[config.mk]
export PLATFORM = ihp-sg13g2
export DESIGN_NAME = crc_append
export DESIGN_NICKNAME = d
export VERILOG_FILES = /design/src/rtl/crc_append.sv
export SDC_FILE = /design/constraint.sdc
export NUM_CORES = 1
export LEC_CHECK = 0
export ABC_CLOCK_PERIOD_IN_PS = 6100
export BUFFER_PORTS_ARGS = -buffer_cell sg13g2_buf_2
export CORE_AREA = 35 35 135 178
export CTS_CLUSTER_SIZE = 5
export DETAILED_ROUTE_END_ITERATION = 16
export DIE_AREA = 0 0 170 213
export PLACE_DENSITY = 0.62
export RECOVER_POWER = 50
export SLEW_MARGIN = 10
export SYNTH_ARGS = -nofsm -noshare
export SYNTH_HDL_FRONTEND = slang
export SYNTH_SLANG_ARGS = --single-unit
[constraint.sdc]
create_clock -name clk -period 6.1 [get_ports clk]
set_clock_uncertainty 0.05 [all_clocks]
set_input_delay 1.83 -clock clk [delete_from_list [all_inputs] [get_ports clk]]
set_output_delay 1.83 -clock clk [all_outputs]
set_load 0.02 [all_outputs]
[src/rtl/crc_append.sv]
// rtl/crc_append.sv - byte-stream CRC appender: passes payload through, then appends CW/8 CRC bytes
module crc_append #(
  parameter int            CW   = 16,
  parameter logic [CW-1:0] POLY = 16'h1021,
  parameter logic [CW-1:0] INIT = 16'hFFFF
) (
  input  logic          clk,
  input  logic          rst,
  input  logic [7:0]    din,
  input  logic          din_valid,
  input  logic          din_last,
  output logic          din_ready,
  output logic [7:0]    dout,
  output logic          dout_valid,
  output logic          dout_last,
  input  logic          dout_ready,
  output logic [CW-1:0] crc,
  output logic [15:0]   frame_cnt
);

  localparam logic [2:0] NB = 3'(CW / 8);

  typedef enum logic [1:0] {IDLE, DATA, CRC} state_t;

  state_t        state;
  state_t        state_nxt;
  logic [CW-1:0] crc_reg;
  logic [2:0]    crc_idx;
  logic [CW-1:0] crc_sh;
  logic [7:0]    crc_sel;
  logic          in_xfer;
  logic          out_xfer;
  logic          out_free;
  logic          frame_done;

  // MSB-first, non-reflected byte update; din bit 7 enters the register first
  function automatic logic [CW-1:0] crc_byte(input logic [CW-1:0] c_in, input logic [7:0] d);
    logic [CW-1:0] c;
    logic          fb;
    c = c_in;
    for (int i = 7; i >= 0; i--) begin
      fb = c[CW-1] ^ d[i];
      c  = {c[CW-2:0], 1'b0};
      if (fb) c = c ^ POLY;
    end
    return c;
  endfunction

  assign in_xfer    = din_valid && din_ready;
  assign out_xfer   = dout_valid && dout_ready;
  // output register can take a new byte when it is empty or being drained this cycle
  assign out_free   = !dout_valid || dout_ready;
  assign frame_done = (state == CRC) && out_xfer && dout_last;

  // CRC bytes go out most significant first: shift the wanted byte to the top
  assign crc_sh  = crc_reg << {crc_idx, 3'b000};
  assign crc_sel = crc_sh[CW-1 -: 8];

  // state register
  always_ff @(posedge clk or posedge rst) begin
    if (rst) state <= IDLE;
    else     state <= state_nxt;
  end

  // next-state logic
  always_comb begin
    state_nxt = state;
    case (state)
      IDLE, DATA: if (in_xfer) state_nxt = din_last ? CRC : DATA;
      CRC:        if (frame_done) state_nxt = IDLE;
      default:    state_nxt = IDLE;
    endcase
  end

  // input handshake: no new payload while CRC bytes are pending
  always_comb begin
    din_ready = (state != CRC) && out_free;
  end

  // output register, running CRC and frame bookkeeping
  always_ff @(posedge clk or posedge rst) begin
    if (rst) begin
      dout       <= 8'h00;
      dout_valid <= 1'b0;
      dout_last  <= 1'b0;
      crc_reg    <= INIT;
      crc_idx    <= 3'd0;
      crc        <= '0;
      frame_cnt  <= 16'd0;
    end else if (in_xfer) begin
      dout       <= din;
      dout_valid <= 1'b1;
      dout_last  <= 1'b0;
      crc_reg    <= crc_byte(crc_reg, din);
    end else if (state == CRC) begin
      if (frame_done) begin
        dout_valid <= 1'b0;
        dout_last  <= 1'b0;
        crc        <= crc_reg;
        frame_cnt  <= frame_cnt + 16'd1;
        crc_reg    <= INIT;
        crc_idx    <= 3'd0;
      end else if (out_free && crc_idx != NB) begin
        dout       <= crc_sel;
        dout_valid <= 1'b1;
        dout_last  <= (crc_idx == NB - 3'd1);
        crc_idx    <= crc_idx + 3'd1;
      end else if (out_xfer) begin
        dout_valid <= 1'b0;
      end
    end else if (out_xfer) begin
      dout_valid <= 1'b0;
    end
  end

endmodule

# After elaboration in Yosys (flattened, before gate mapping)
# Cells that the tools add are included.
word_totals:
  latch_bits: 0
  mem_bits_ro: 0
  ramBits: 0
  out_inout_bits: 43
  mem_count: 0
  ff_bits: 63
classes:
  n_eq_ne: 8
  div: 0
  muxes: 37
  n_reduce_logical: 21
  n_lt_le_gt_ge: 0
  bitwise: 17
  n_mul: 0
  shifts: 1
  n_addsub: 2
ops:
  columns: ["op", "count"]
  rows:
  - ["two-way mux 16 bit", 10]
  - ["two-way mux 13 bit", 8]
  - ["two-way mux 8 bit", 4]
  - ["NOT 3 bit", 8]
  - ["adder 16 x 1 -> 16 bit (second input constant)", 1]
  - ["<< shifter 16 x 6 -> 16 bit", 1]
  - ["two-way mux 1 bit", 9]
  - ["AND reduction 3 bit", 3]
  - ["!= test 2 bit (second input constant)", 4]
  - ["nonzero test 2 bit", 4]
  - ["XOR 1 bit", 8]
  - ["logical AND 1 bit", 6]
  - ["two-way mux 2 bit", 3]
  - ["two-way mux 3 bit", 2]
  - ["AND reduction 2 bit", 3]
  - ["case mux 2 bit (2 select lines)", 1]
  - ["adder 3 x 1 -> 3 bit (second input constant)", 1]
  - ["equality test 3 x 1 -> 1 bit (second input constant)", 1]
  - ["!= test 3 x 2 -> 1 bit (second input constant)", 1]
  - ["nonzero test 3 bit", 1]
  - ["equality test 2 x 1 -> 1 bit (second input constant)", 1]
  - ["equality test 2 bit (second input constant)", 1]
  - ["logical NOT 2 bit", 1]
  - ["OR reduction 2 bit", 1]
  - ["other kinds (3)", 3]

# Longest topological paths before layout
# Gate-level depths: netlist of run 1.
depth:
  depth_word: 26
  mapped_depth: 7
  depth_no_buf: 4

# Worst setup path after synthesis of run 1
# No wires, ideal clock.
synth_path:
  path_kind: "input-to-output"
  from: "in dout_ready"
  to: "out din_ready"
  stages: 2
  path_slack_ps: 2102
  required_time_ps: 4220
  path_buffers: 0
  t_arrival_ps: 2118
  cell_sequence: "nand2b_1 -> and2_1"
synth_between:
  elab_chain_cells: 2
synth_rtl:
  columns: ["item", "line_no", "source"]
  rows:
  - ["start: declaration", "16", "input logic dout_ready,"]
  - ["logical OR 1 bit", "52", "assign out_free = !dout_valid || dout_ready;"]
  - ["logical AND 1 bit", "77", "din_ready = (state != CRC) && out_free;"]
  - ["end: declaration", "12", "output logic din_ready,"]
# No other way between the ends.

# Final worst setup path of run 1
# Same ends and word-level chain as after synthesis.

==> results.sh, run 1 <==
export IMPL_place_congestion=0.515
export IMPL_finalCritPeriodShare_pct=68.6
export IMPL_io_buffers=55
export IMPL_setup_viol=0
export IMPL_cp_start_kind="input port"
export IMPL_synth_area_leader_cell="dfrbpq_1"
export IMPL_dr_pass1_iters=4
export IMPL_cts_tree="done"
export IMPL_cp_required_ns=4.22
export IMPL_synth_cell_area_mm2=0.00549
export IMPL_start_util_pct=39.3
export IMPL_boundaryPins=56
export IMPL_synth_nets=290
export IMPL_cp_depth=4
export IMPL_wl_um=10600
export IMPL_grt_max_degree=17
export IMPL_drive_gt1_share_pct=16.6
export IMPL_ctsResizeCount=0
export IMPL_path_buf_inv=2
export IMPL_min_path_cells=1
export IMPL_netlist_instances=277
export IMPL_nWellTaps=0
export IMPL_grt_overflow_total=0
export IMPL_clk_latency_ns=0.29
export IMPL_critPathCaptureType="primary output"
export IMPL_viasPerCell=6.03
export IMPL_cp_top_family="simple AND/OR/NAND/NOR gates"
export IMPL_grt_pass1_vias=2295
export IMPL_dpl_hpwl_um=8490
export IMPL_busiest_layer="Metal2"
export IMPL_use_metal4_pct=0
export IMPL_detail_route_antenna_nets=0
export IMPL_power_density_mw_per_mm2=273
export IMPL_diodes=0
export IMPL_hold_class="reg -> reg"
export IMPL_max_freq_mhz=239
export IMPL_report_final_slew_viol_count=0
export IMPL_via_count=2178
export IMPL_dieHeight_um=213
export IMPL_cts_root_buf="buf_8"
export IMPL_htree_num_levels=4
export IMPL_drcViolationCount=0
export IMPL_slowest_stage="nand2b_1"
export IMPL_post_cts_setup_buffers=0
export IMPL_path_clk_slew_ns=0.03
export IMPL_die_width_um=170
export IMPL_row_count=37
export IMPL_maxSlewHeadroom_pct=78.3
export IMPL_numClockSinks=63
export IMPL_rsz0062_at_grt="no"
export IMPL_antenna_found_initial=0
export IMPL_hold_buffers=0
export IMPL_worst_hold_slack_ns=0.226
export IMPL_dr_first_iter_drc_count=93
export IMPL_reg2regPathDepth=7
export IMPL_clockBufferDepth=2
export IMPL_use_metal3_pct=6.03
export IMPL_dieArea_mm2=0.0362
export IMPL_cpPeakStageDelay_ns=0.16
export IMPL_ys_types=26
export IMPL_worstSetupPathType="in -> out"
export IMPL_cp_max_fo=6
export IMPL_use_metal2_pct=11.0
export IMPL_largest_register_ffs=32
export IMPL_syn_avg_cell_area_um2=19.8
export IMPL_fin_crit_ns=4.19
export IMPL_yosys_top_cells_area="dfrbpq_1, xnor2_1, mux2_1, o21ai_1, nand2_1"
export IMPL_path_cells="buf_1 > nand2b_1 > and2_1 > buf_2"
export IMPL_grt_usage_pct=4.12
export IMPL_drv_fanout=1
export IMPL_wl_per_cell_um=29.3
export IMPL_fill_cells=801
export IMPL_core_mm2=0.0140
export IMPL_cap_violations=0
export IMPL_yosysWarnings=1
export IMPL_crit_arrival_ns=2.31
export IMPL_peakVddDrop_v=0.00262
export IMPL_nets=375
export IMPL_final_hold_violation_count=0
export IMPL_synth_top_area_share_pct=56.2
export IMPL_cts_made_buffers=17
export IMPL_worstMarginPinSlew_ns=0.543
export IMPL_area_growth_pct=23.4
export IMPL_status="finished, violations left"
export IMPL_leakagePower_nw=496
export IMPL_grt_pass1_wl_um=16200
export IMPL_finalSetupTns_ns=0
export IMPL_violations="fanout limit"
export IMPL_yosysSeqAreaShare_pct=56.2
export IMPL_synth_seq_cells=63
## cells in the final DEF, fill, tap and decap left out
master,synthesis,routed
dfrbpq_1,63,63
buf_2,6,41
buf_1,6,37
xnor2_1,32,32
nand2_1,27,27
mux2_1,24,24
o21ai_1,22,22
nor2_1,19,20
buf_16,0,16
a21o_1,14,14
nand3_1,12,12
xor2_1,9,9
and3_1,8,8
nand4_1,8,8
inv_1,5,6
and2_1,5,5
a21oi_1,4,4
nor2b_1,3,3
a221oi_1,2,2
or2_1,1,1
nand2b_2,1,1
nand2b_1,1,1
or2_2,1,1
or3_1,1,1
nor4_1,0,1
a22oi_1,1,1
buf_8,0,1
## metal layers
layer,up-vias,routed length (um)
Metal1,1173,-
Metal2,986,6190
Metal3,19,4300
Metal4,0,77
Metal5,-,0
## per-stage QoR
step | std cells | area (um^2) | setup slack (ns) | total power, W | utilization [%]
global route | 361 | 6770 | 1.86 | 0.00194 | 48.5
finish | 361 | 6770 | 1.91 | 0.00185 | 48.5
CTS | 361 | 6810 | 1.93 | 0.00188 | 48.8
floorplan | 277 | 5490 | 2.10 | 0.00118 | -
detailed placement | 343 | 6060 | 1.93 | 0.00134 | 43.4
global placement | 343 | 6060 | 1.95 | 0.00133 | 43.4
## power by group
group	switching [W]	internal [W]	total (W)
Clock	0.000143	0.000392	0.000535
Combinational	0.000241	0.000228	0.000469
Sequential	0.0000749	0.000772	0.000847
## cells in the mapped netlist, drive strengths merged
library cell,number
and2,5
buf,12
or3,1
o21ai,22
nand2b,2
a221oi,2
or2,2
nand4,8
xor2,9
a21o,14
xnor2,32
nor4,1
nor2,20
nand2,27
nand3,12
inv,5
and3,8
a21oi,4
nor2b,3
a22oi,1
mux2,24
dfrbpq,63
## kinds of logic after synthesis
family	share of synthesized area, %
XOR/XNOR	10.8
multiplexers	7.93
AO/OA/AOI/OAI	8.26
buffers and inverters	2.28
flip-flops	56.2
AND/OR/NAND/NOR	14.4
## final cells by class
class | instances | area [um^2] | area share [%]
multi-input combinational | 197 | 2260 | 33.4
timing repair buffer | 78 | 640 | 9.46
clock inverter | 1 | 5.44 | 0.0804
inverter | 5 | 27.2 | 0.402
clock buffer | 17 | 749 | 11.1
sequential | 63 | 3090 | 45.6
## final timing paths
kind / start / end / slack, ns
worst min-delay path: frame_cnt[15] / frame_cnt[15] / 0.23
min in group asynchronous: rst / crc[13] / 1.78
worst min register to register: frame_cnt[15] / frame_cnt[15] / 0.23
max in group asynchronous: rst / crc_reg[2] / 3.65
worst max register to register: dout_valid / crc_reg[12] / 4.50
worst max-delay path: dout_ready / din_ready / 1.91
(Power assumes the default switching activity.)
==> run 2, diff against run 1 <==
Settings changed: ABC_CLOCK_PERIOD_IN_PS 6100 to 4000.
Clock period 6.1 ns to 4 ns, I/O delays scaled along.
==> run 2 against run 1 <==
- the run still ends with fanout limit unresolved
- worst setup slack worse by 0.85 ns
- non-clock buffer count decreased by 1
- flip-flop and latch count unchanged
- clock-buffer cell count stayed put
- worst hold slack about the same
- first-iteration DRC count grew 45%
- critical path depth unchanged
- clock power is 53% higher
- die area unchanged
- via count grew 0.41%
- largest cell class unchanged
- largest power group unchanged
==> results.sh, run 2 (synthesis results as in run 1) <==
export IMPL_cp_max_fo=6
export IMPL_peakVddDrop_v=0.00383
export IMPL_place_congestion=0.511
export IMPL_fin_ws_ns=1.06
export IMPL_setup_viol=0
export IMPL_share_comb_of_total_power_pct=24.9
export IMPL_crit_start="dout_ready"
export IMPL_hold_buffers=0
export IMPL_drcViolationCount=0
export IMPL_finish_utilization_pct=48.3
export IMPL_switching_share_pct=24.8
export IMPL_cap_violations=0
export IMPL_cts_root_buf="buf_8"
export IMPL_ctsResizeCount=0
export IMPL_largest_register_ffs=32
export IMPL_maxSlewHeadroom_pct=79.3
export IMPL_cp_required_ns=2.75
export IMPL_dr_first_iter_drc_count=135
export IMPL_crit_end="din_ready"
export IMPL_grt_pass1_wl_um=16000
export IMPL_crit_arrival_ns=1.69
export IMPL_dpl_hpwl_um=8360
export IMPL_io_buffers=55
export IMPL_rsz0062_at_grt="no"
export IMPL_leakagePower_nw=490
export IMPL_seqCellArea_mm2=0.00309
export IMPL_rr_endpoint="frame_cnt[15]"
export IMPL_dieArea_mm2=0.0362
export IMPL_drv_fanout=1
export IMPL_multi_input_area_mm2=0.00226
export IMPL_area_growth_pct=22.9
export IMPL_clkPwrFrac_pct=29.1
export IMPL_start_util_pct=39.3
export IMPL_max_freq_mhz=340
export IMPL_r2r_slack_ns=2.54
export IMPL_wl_per_cell_um=29.3
export IMPL_status="finished, violations left"
export IMPL_core_mm2=0.0140
export IMPL_clk_latency_ns=0.29
export IMPL_post_cts_setup_buffers=0
export IMPL_wl_um=10600
export IMPL_die_width_um=170
export IMPL_row_count=37
export IMPL_reg2regPathDepth=5
export IMPL_critPathCaptureType="primary output"
export IMPL_boundaryPins=56
export IMPL_grt_max_degree=17
export IMPL_grt_pass1_vias=2247
export IMPL_final_hold_violation_count=0
export IMPL_power_internal_w=0.00211
export IMPL_via_count=2187
export IMPL_cts_made_buffers=17
export IMPL_power_density_mw_per_mm2=416
export IMPL_layout_commonest_cell="dfrbpq_1"
export IMPL_clockBufferDepth=2
export IMPL_dr_pass1_iters=4
export IMPL_path_clk_slew_ns=0.03
export IMPL_p_switching_w=0.000698
export IMPL_numClockSinks=63
export IMPL_htree_num_levels=4
export IMPL_pre_cts_ws_ns=1.08
export IMPL_power_frac_seq_pct=46.1
export IMPL_viasPerCell=6.08
export IMPL_worstMarginPinSlew_ns=0.519
export IMPL_detail_route_antenna_nets=0
export IMPL_grt_usage_pct=4.09
export IMPL_nets=374
export IMPL_r2r_start="dout_last"
export IMPL_nWellTaps=0
export IMPL_cts_tree="done"
export IMPL_finalCritPeriodShare_pct=73.5
export IMPL_grt_overflow_total=0
export IMPL_hold_class="reg -> reg"
export IMPL_dieHeight_um=213
export IMPL_mostFrequentLayoutCells="dfrbpq_1, buf_1, xnor2_1, buf_2, nand2_1"
export IMPL_report_final_slew_viol_count=0
export IMPL_fin_crit_ns=2.94
export IMPL_fill_cells=835
export IMPL_cp_start_kind="input port"
export IMPL_violations="fanout limit"
export IMPL_antenna_found_initial=0
export IMPL_drive_gt1_share_pct=13.9
export IMPL_finalSetupTns_ns=0
export IMPL_worstSetupPathType="in -> out"
export IMPL_diodes=0
==> run 2: cell count changes in the layout (fill, tap and decap cells not counted), sizes merged <==
cell / previous run / this run
buf: 95 / 94
==> run 2: power groups by stage <==
stage	combinational [W]	clock, W	sequential, W
after floorplan	0.000458	0	0.00134
after global placement	0.000725	0	0.00130
after detailed placement	0.000734	0	0.00131
after CTS	0.000739	0.000830	0.00130
after global routing	0.000776	0.000852	0.00132
final	0.000698	0.000816	0.00129
==> run 2: worst min path at each step <==
stage	start	endpoint	slack (ns)	cells after the start
3_5_place_dp	frame_cnt[15]	frame_cnt[15]	0.22	1
2_1_floorplan	state[0]	state[0]	0.24	2
5_1_grt	crc[10]	crc[10]	0.24	2
4_1_cts	frame_cnt[15]	frame_cnt[15]	0.23	1
6_report	frame_cnt[15]	frame_cnt[15]	0.23	1
3_3_place_gp	crc[5]	crc[5]	0.22	2
==> run 2: worst max-delay path: stages <==
cell and delay [ns]:
buf_1 0.07, nand2b_1 0.17, and2_1 0.14, buf_2 0.11
==> run 2: metrics by stage <==
stage	std cells	instance area [um^2]	hold WS [ns]	total power, W
floorplan	277	5490	0.239	0.00180
global placement	342	6050	0.221	0.00203
detailed placement	342	6050	0.223	0.00204
CTS	360	6800	0.230	0.00287
global route	360	6750	0.244	0.00295
finish	360	6750	0.226	0.00281
==> run 2: final cells by class <==
type | instances | area share [%]
Multi-Input combinational cell | 197 | 33.5
Inverter | 5 | 0.403
Timing Repair Buffer | 77 | 9.12
Clock buffer | 17 | 11.1
Clock inverter | 1 | 0.0807
Sequential cell | 63 | 45.8
==> run 2: metal layers <==
| metal | GRT usage (%) | part of all wire (%) | routed length, um |
|---|---|---|---|
| Metal3 | 6.02 | 40 | 4260 |
| Metal2 | 10.9 | 59 | 6190 |
| Metal4 | 0 | 1.1 | 111 |
| Metal5 | 0 | 0 | 0 |
==> run 3, diff against run 2 <==
Settings changed: ABC_AREA from default to 1, ABC_CLOCK_PERIOD_IN_PS 4000 to 2900, CORE_AREA 35 35 135 178 to 35 35 134 176, DIE_AREA 0 0 170 213 to 0 0 169 211.
Clock period 4 ns to 2.9 ns, I/O delays scaled along.
==> run 3 against run 2 <==
- the run still ends with fanout limit unresolved
- flip-flop and latch count stayed put
- total power is 20% higher
- register-to-register slack worse by 1.3 ns
- sequential share of layout area is 2.9 points higher
- via count is 7.2% higher
- clock-buffer cell count stayed put
- sequential power is 39% higher
- routed wire length is 1.8% higher
- critical path depth stayed put
- die area is 1.5% lower
- first-iteration DRC count is 13% lower
- synthesized cell count is 14% higher
- largest cell class unchanged
==> results.sh, run 3 <==
export IMPL_status="finished, violations left"
export IMPL_violations="fanout limit"
export IMPL_largest_register_ffs=32
export IMPL_grt_pass1_vias=2383
export IMPL_cts_root_buf="buf_4"
export IMPL_nWellTaps=0
export IMPL_yosysMostFrequentCell="dfrbpq_1"
export IMPL_yosysSeqAreaShare_pct=57.7
export IMPL_place_congestion=0.509
export IMPL_maxSlewHeadroom_pct=88.8
export IMPL_crit_arrival_ns=1.25
export IMPL_die_width_um=169
export IMPL_netlist_instances=317
export IMPL_cap_violations=0
export IMPL_area_growth_pct=18.6
export IMPL_cp_max_fo=4
export IMPL_wl_um=10700
export IMPL_fin_area_mm2=0.00634
export IMPL_path_cells="buf_1 > nor2b_1 > nor2_1 > buf_2"
export IMPL_dr_first_iter_drc_count=118
export IMPL_fin_crit_ns=2.17
export IMPL_dpl_hpwl_um=8650
export IMPL_grt_max_degree=17
export IMPL_hold_buffers=0
export IMPL_boundaryPins=56
export IMPL_peakVddDrop_v=0.00581
export IMPL_cp_required_ns=1.98
export IMPL_yosys_top_cells_area="dfrbpq_1, o21ai_1, nand2_1, xnor2_1, xor2_1"
export IMPL_cts_made_buffers=17
export IMPL_numClockSinks=63
export IMPL_viasPerCell=5.79
export IMPL_path_clk_slew_ns=0.03
export IMPL_diodes=0
export IMPL_grt_usage_pct=4.21
export IMPL_post_cts_setup_buffers=0
export IMPL_drcViolationCount=0
export IMPL_rsz0062_at_grt="no"
export IMPL_htree_num_levels=4
export IMPL_ys_types=22
export IMPL_wl_per_cell_um=26.5
export IMPL_via_count=2344
export IMPL_synth_top_area_share_pct=57.7
export IMPL_leakagePower_nw=477
export IMPL_instances_no_fill=405
export IMPL_power_density_mw_per_mm2=530
export IMPL_io_buffers=55
export IMPL_grt_pass1_wl_um=16300
export IMPL_dr_pass1_iters=4
export IMPL_core_mm2=0.0135
export IMPL_cp_top_family="simple AND/OR/NAND/NOR gates"
export IMPL_synth_area_leader_cell="dfrbpq_1"
export IMPL_dpl_instance_area_mm2=0.00595
export IMPL_grt_overflow_total=0
export IMPL_ctsResizeCount=0
export IMPL_finalCritPeriodShare_pct=74.7
export IMPL_hold_class="reg -> reg"
export IMPL_dieArea_mm2=0.0357
export IMPL_finalSetupTns_ns=0
export IMPL_row_count=36
export IMPL_worst_hold_slack_ns=0.200
export IMPL_syn_avg_cell_area_um2=16.9
export IMPL_max_freq_mhz=462
export IMPL_clockBufferDepth=2
export IMPL_setup_viol=0
export IMPL_cp_start_kind="input port"
export IMPL_critPathCaptureType="primary output"
export IMPL_synth_cell_area_mm2=0.00535
export IMPL_worstSetupPathType="in -> out"
export IMPL_detail_route_antenna_nets=0
export IMPL_start_util_pct=39.8
export IMPL_dp_cells=387
export IMPL_final_hold_violation_count=0
export IMPL_clk_latency_ns=0.34
export IMPL_report_final_slew_viol_count=0
export IMPL_cts_tree="done"
export IMPL_antenna_found_initial=0
export IMPL_synth_common_cells="dfrbpq_1, o21ai_1, nand2_1"
export IMPL_mostFrequentLayoutCells="dfrbpq_1, buf_2, o21ai_1, nand2_1, inv_1"
export IMPL_drive_gt1_share_pct=19.0
export IMPL_path_buf_inv=2
export IMPL_worstMarginPinSlew_ns=0.280
export IMPL_drv_fanout=1
export IMPL_synth_nets=330
export IMPL_yosysWarnings=1
export IMPL_nets=419
export IMPL_dieHeight_um=211
export IMPL_slowest_stage="nor2b_1"
export IMPL_dominantRegCellSynth="dfrbpq_1"
export IMPL_layout_commonest_cell="dfrbpq_1"
export IMPL_cpPeakStageDelay_ns=0.13
export IMPL_synth_seq_cells=63
[run 3: cell families after synthesis]
| family | count (synthesis) | share of synthesized area [%] |
|---|---|---|
| simple gates | 108 | 16.7 |
| compound gates | 72 | 12.4 |
| flops | 63 | 57.7 |
| xor+xnor | 31 | 8.41 |
| buf+inv | 43 | 4.82 |
[run 3: path summary, 6_finish.rpt]
check | from | to | slack, ns | cells after the start
worst max-delay path | dout_ready | din_ready | 0.73 | 4
worst min-delay path | state[1] | state[0] | 0.20 | 1
worst max register to register | frame_cnt[0] | frame_cnt[15] | 1.29 | 8
worst min register to register | state[1] | state[0] | 0.20 | 1
max in group asynchronous | rst | dout[6] | 1.45 | 4
min in group asynchronous | rst | crc[6] | 0.81 | 2
[run 3: report_power, final]
group / switching [W] / internal, W
clock network: 0.000235 / 0.000416
logic: 0.000550 / 0.000371
registers: 0.000172 / 0.00162
[run 3: metal layers]
| metal | wire (um) | track usage, % | share of wire [%] | vias up |
|---|---|---|---|---|
| Metal1 | - | - | - | 1258 |
| Metal2 | 5840 | 10.4 | 54 | 1049 |
| Metal3 | 4700 | 6.79 | 44 | 37 |
| Metal4 | 212 | 0 | 2.0 | 0 |
| Metal5 | 0 | 0 | 0 | - |
[run 3: final cells by class]
cell class                      count  area [um^2]
Fill cell                         802         7110
Sequential cell                    63         3090
Multi-Input combinational cell    211         2000
Timing Repair Buffer               81          686
Clock buffer                       17          392
Inverter                           32          174
Clock inverter                      1         5.44
[run 3: stage by stage]
step	utilization [%]	setup WS [ns]	power (W)
2_1_floorplan	-	0.668	0.00239
3_3_place_gp	44.3	0.703	0.00272
3_5_place_dp	44.3	0.616	0.00274
4_1_cts	47.2	0.734	0.00340
5_1_grt	47.1	0.689	0.00356
6_report	47.1	0.735	0.00336
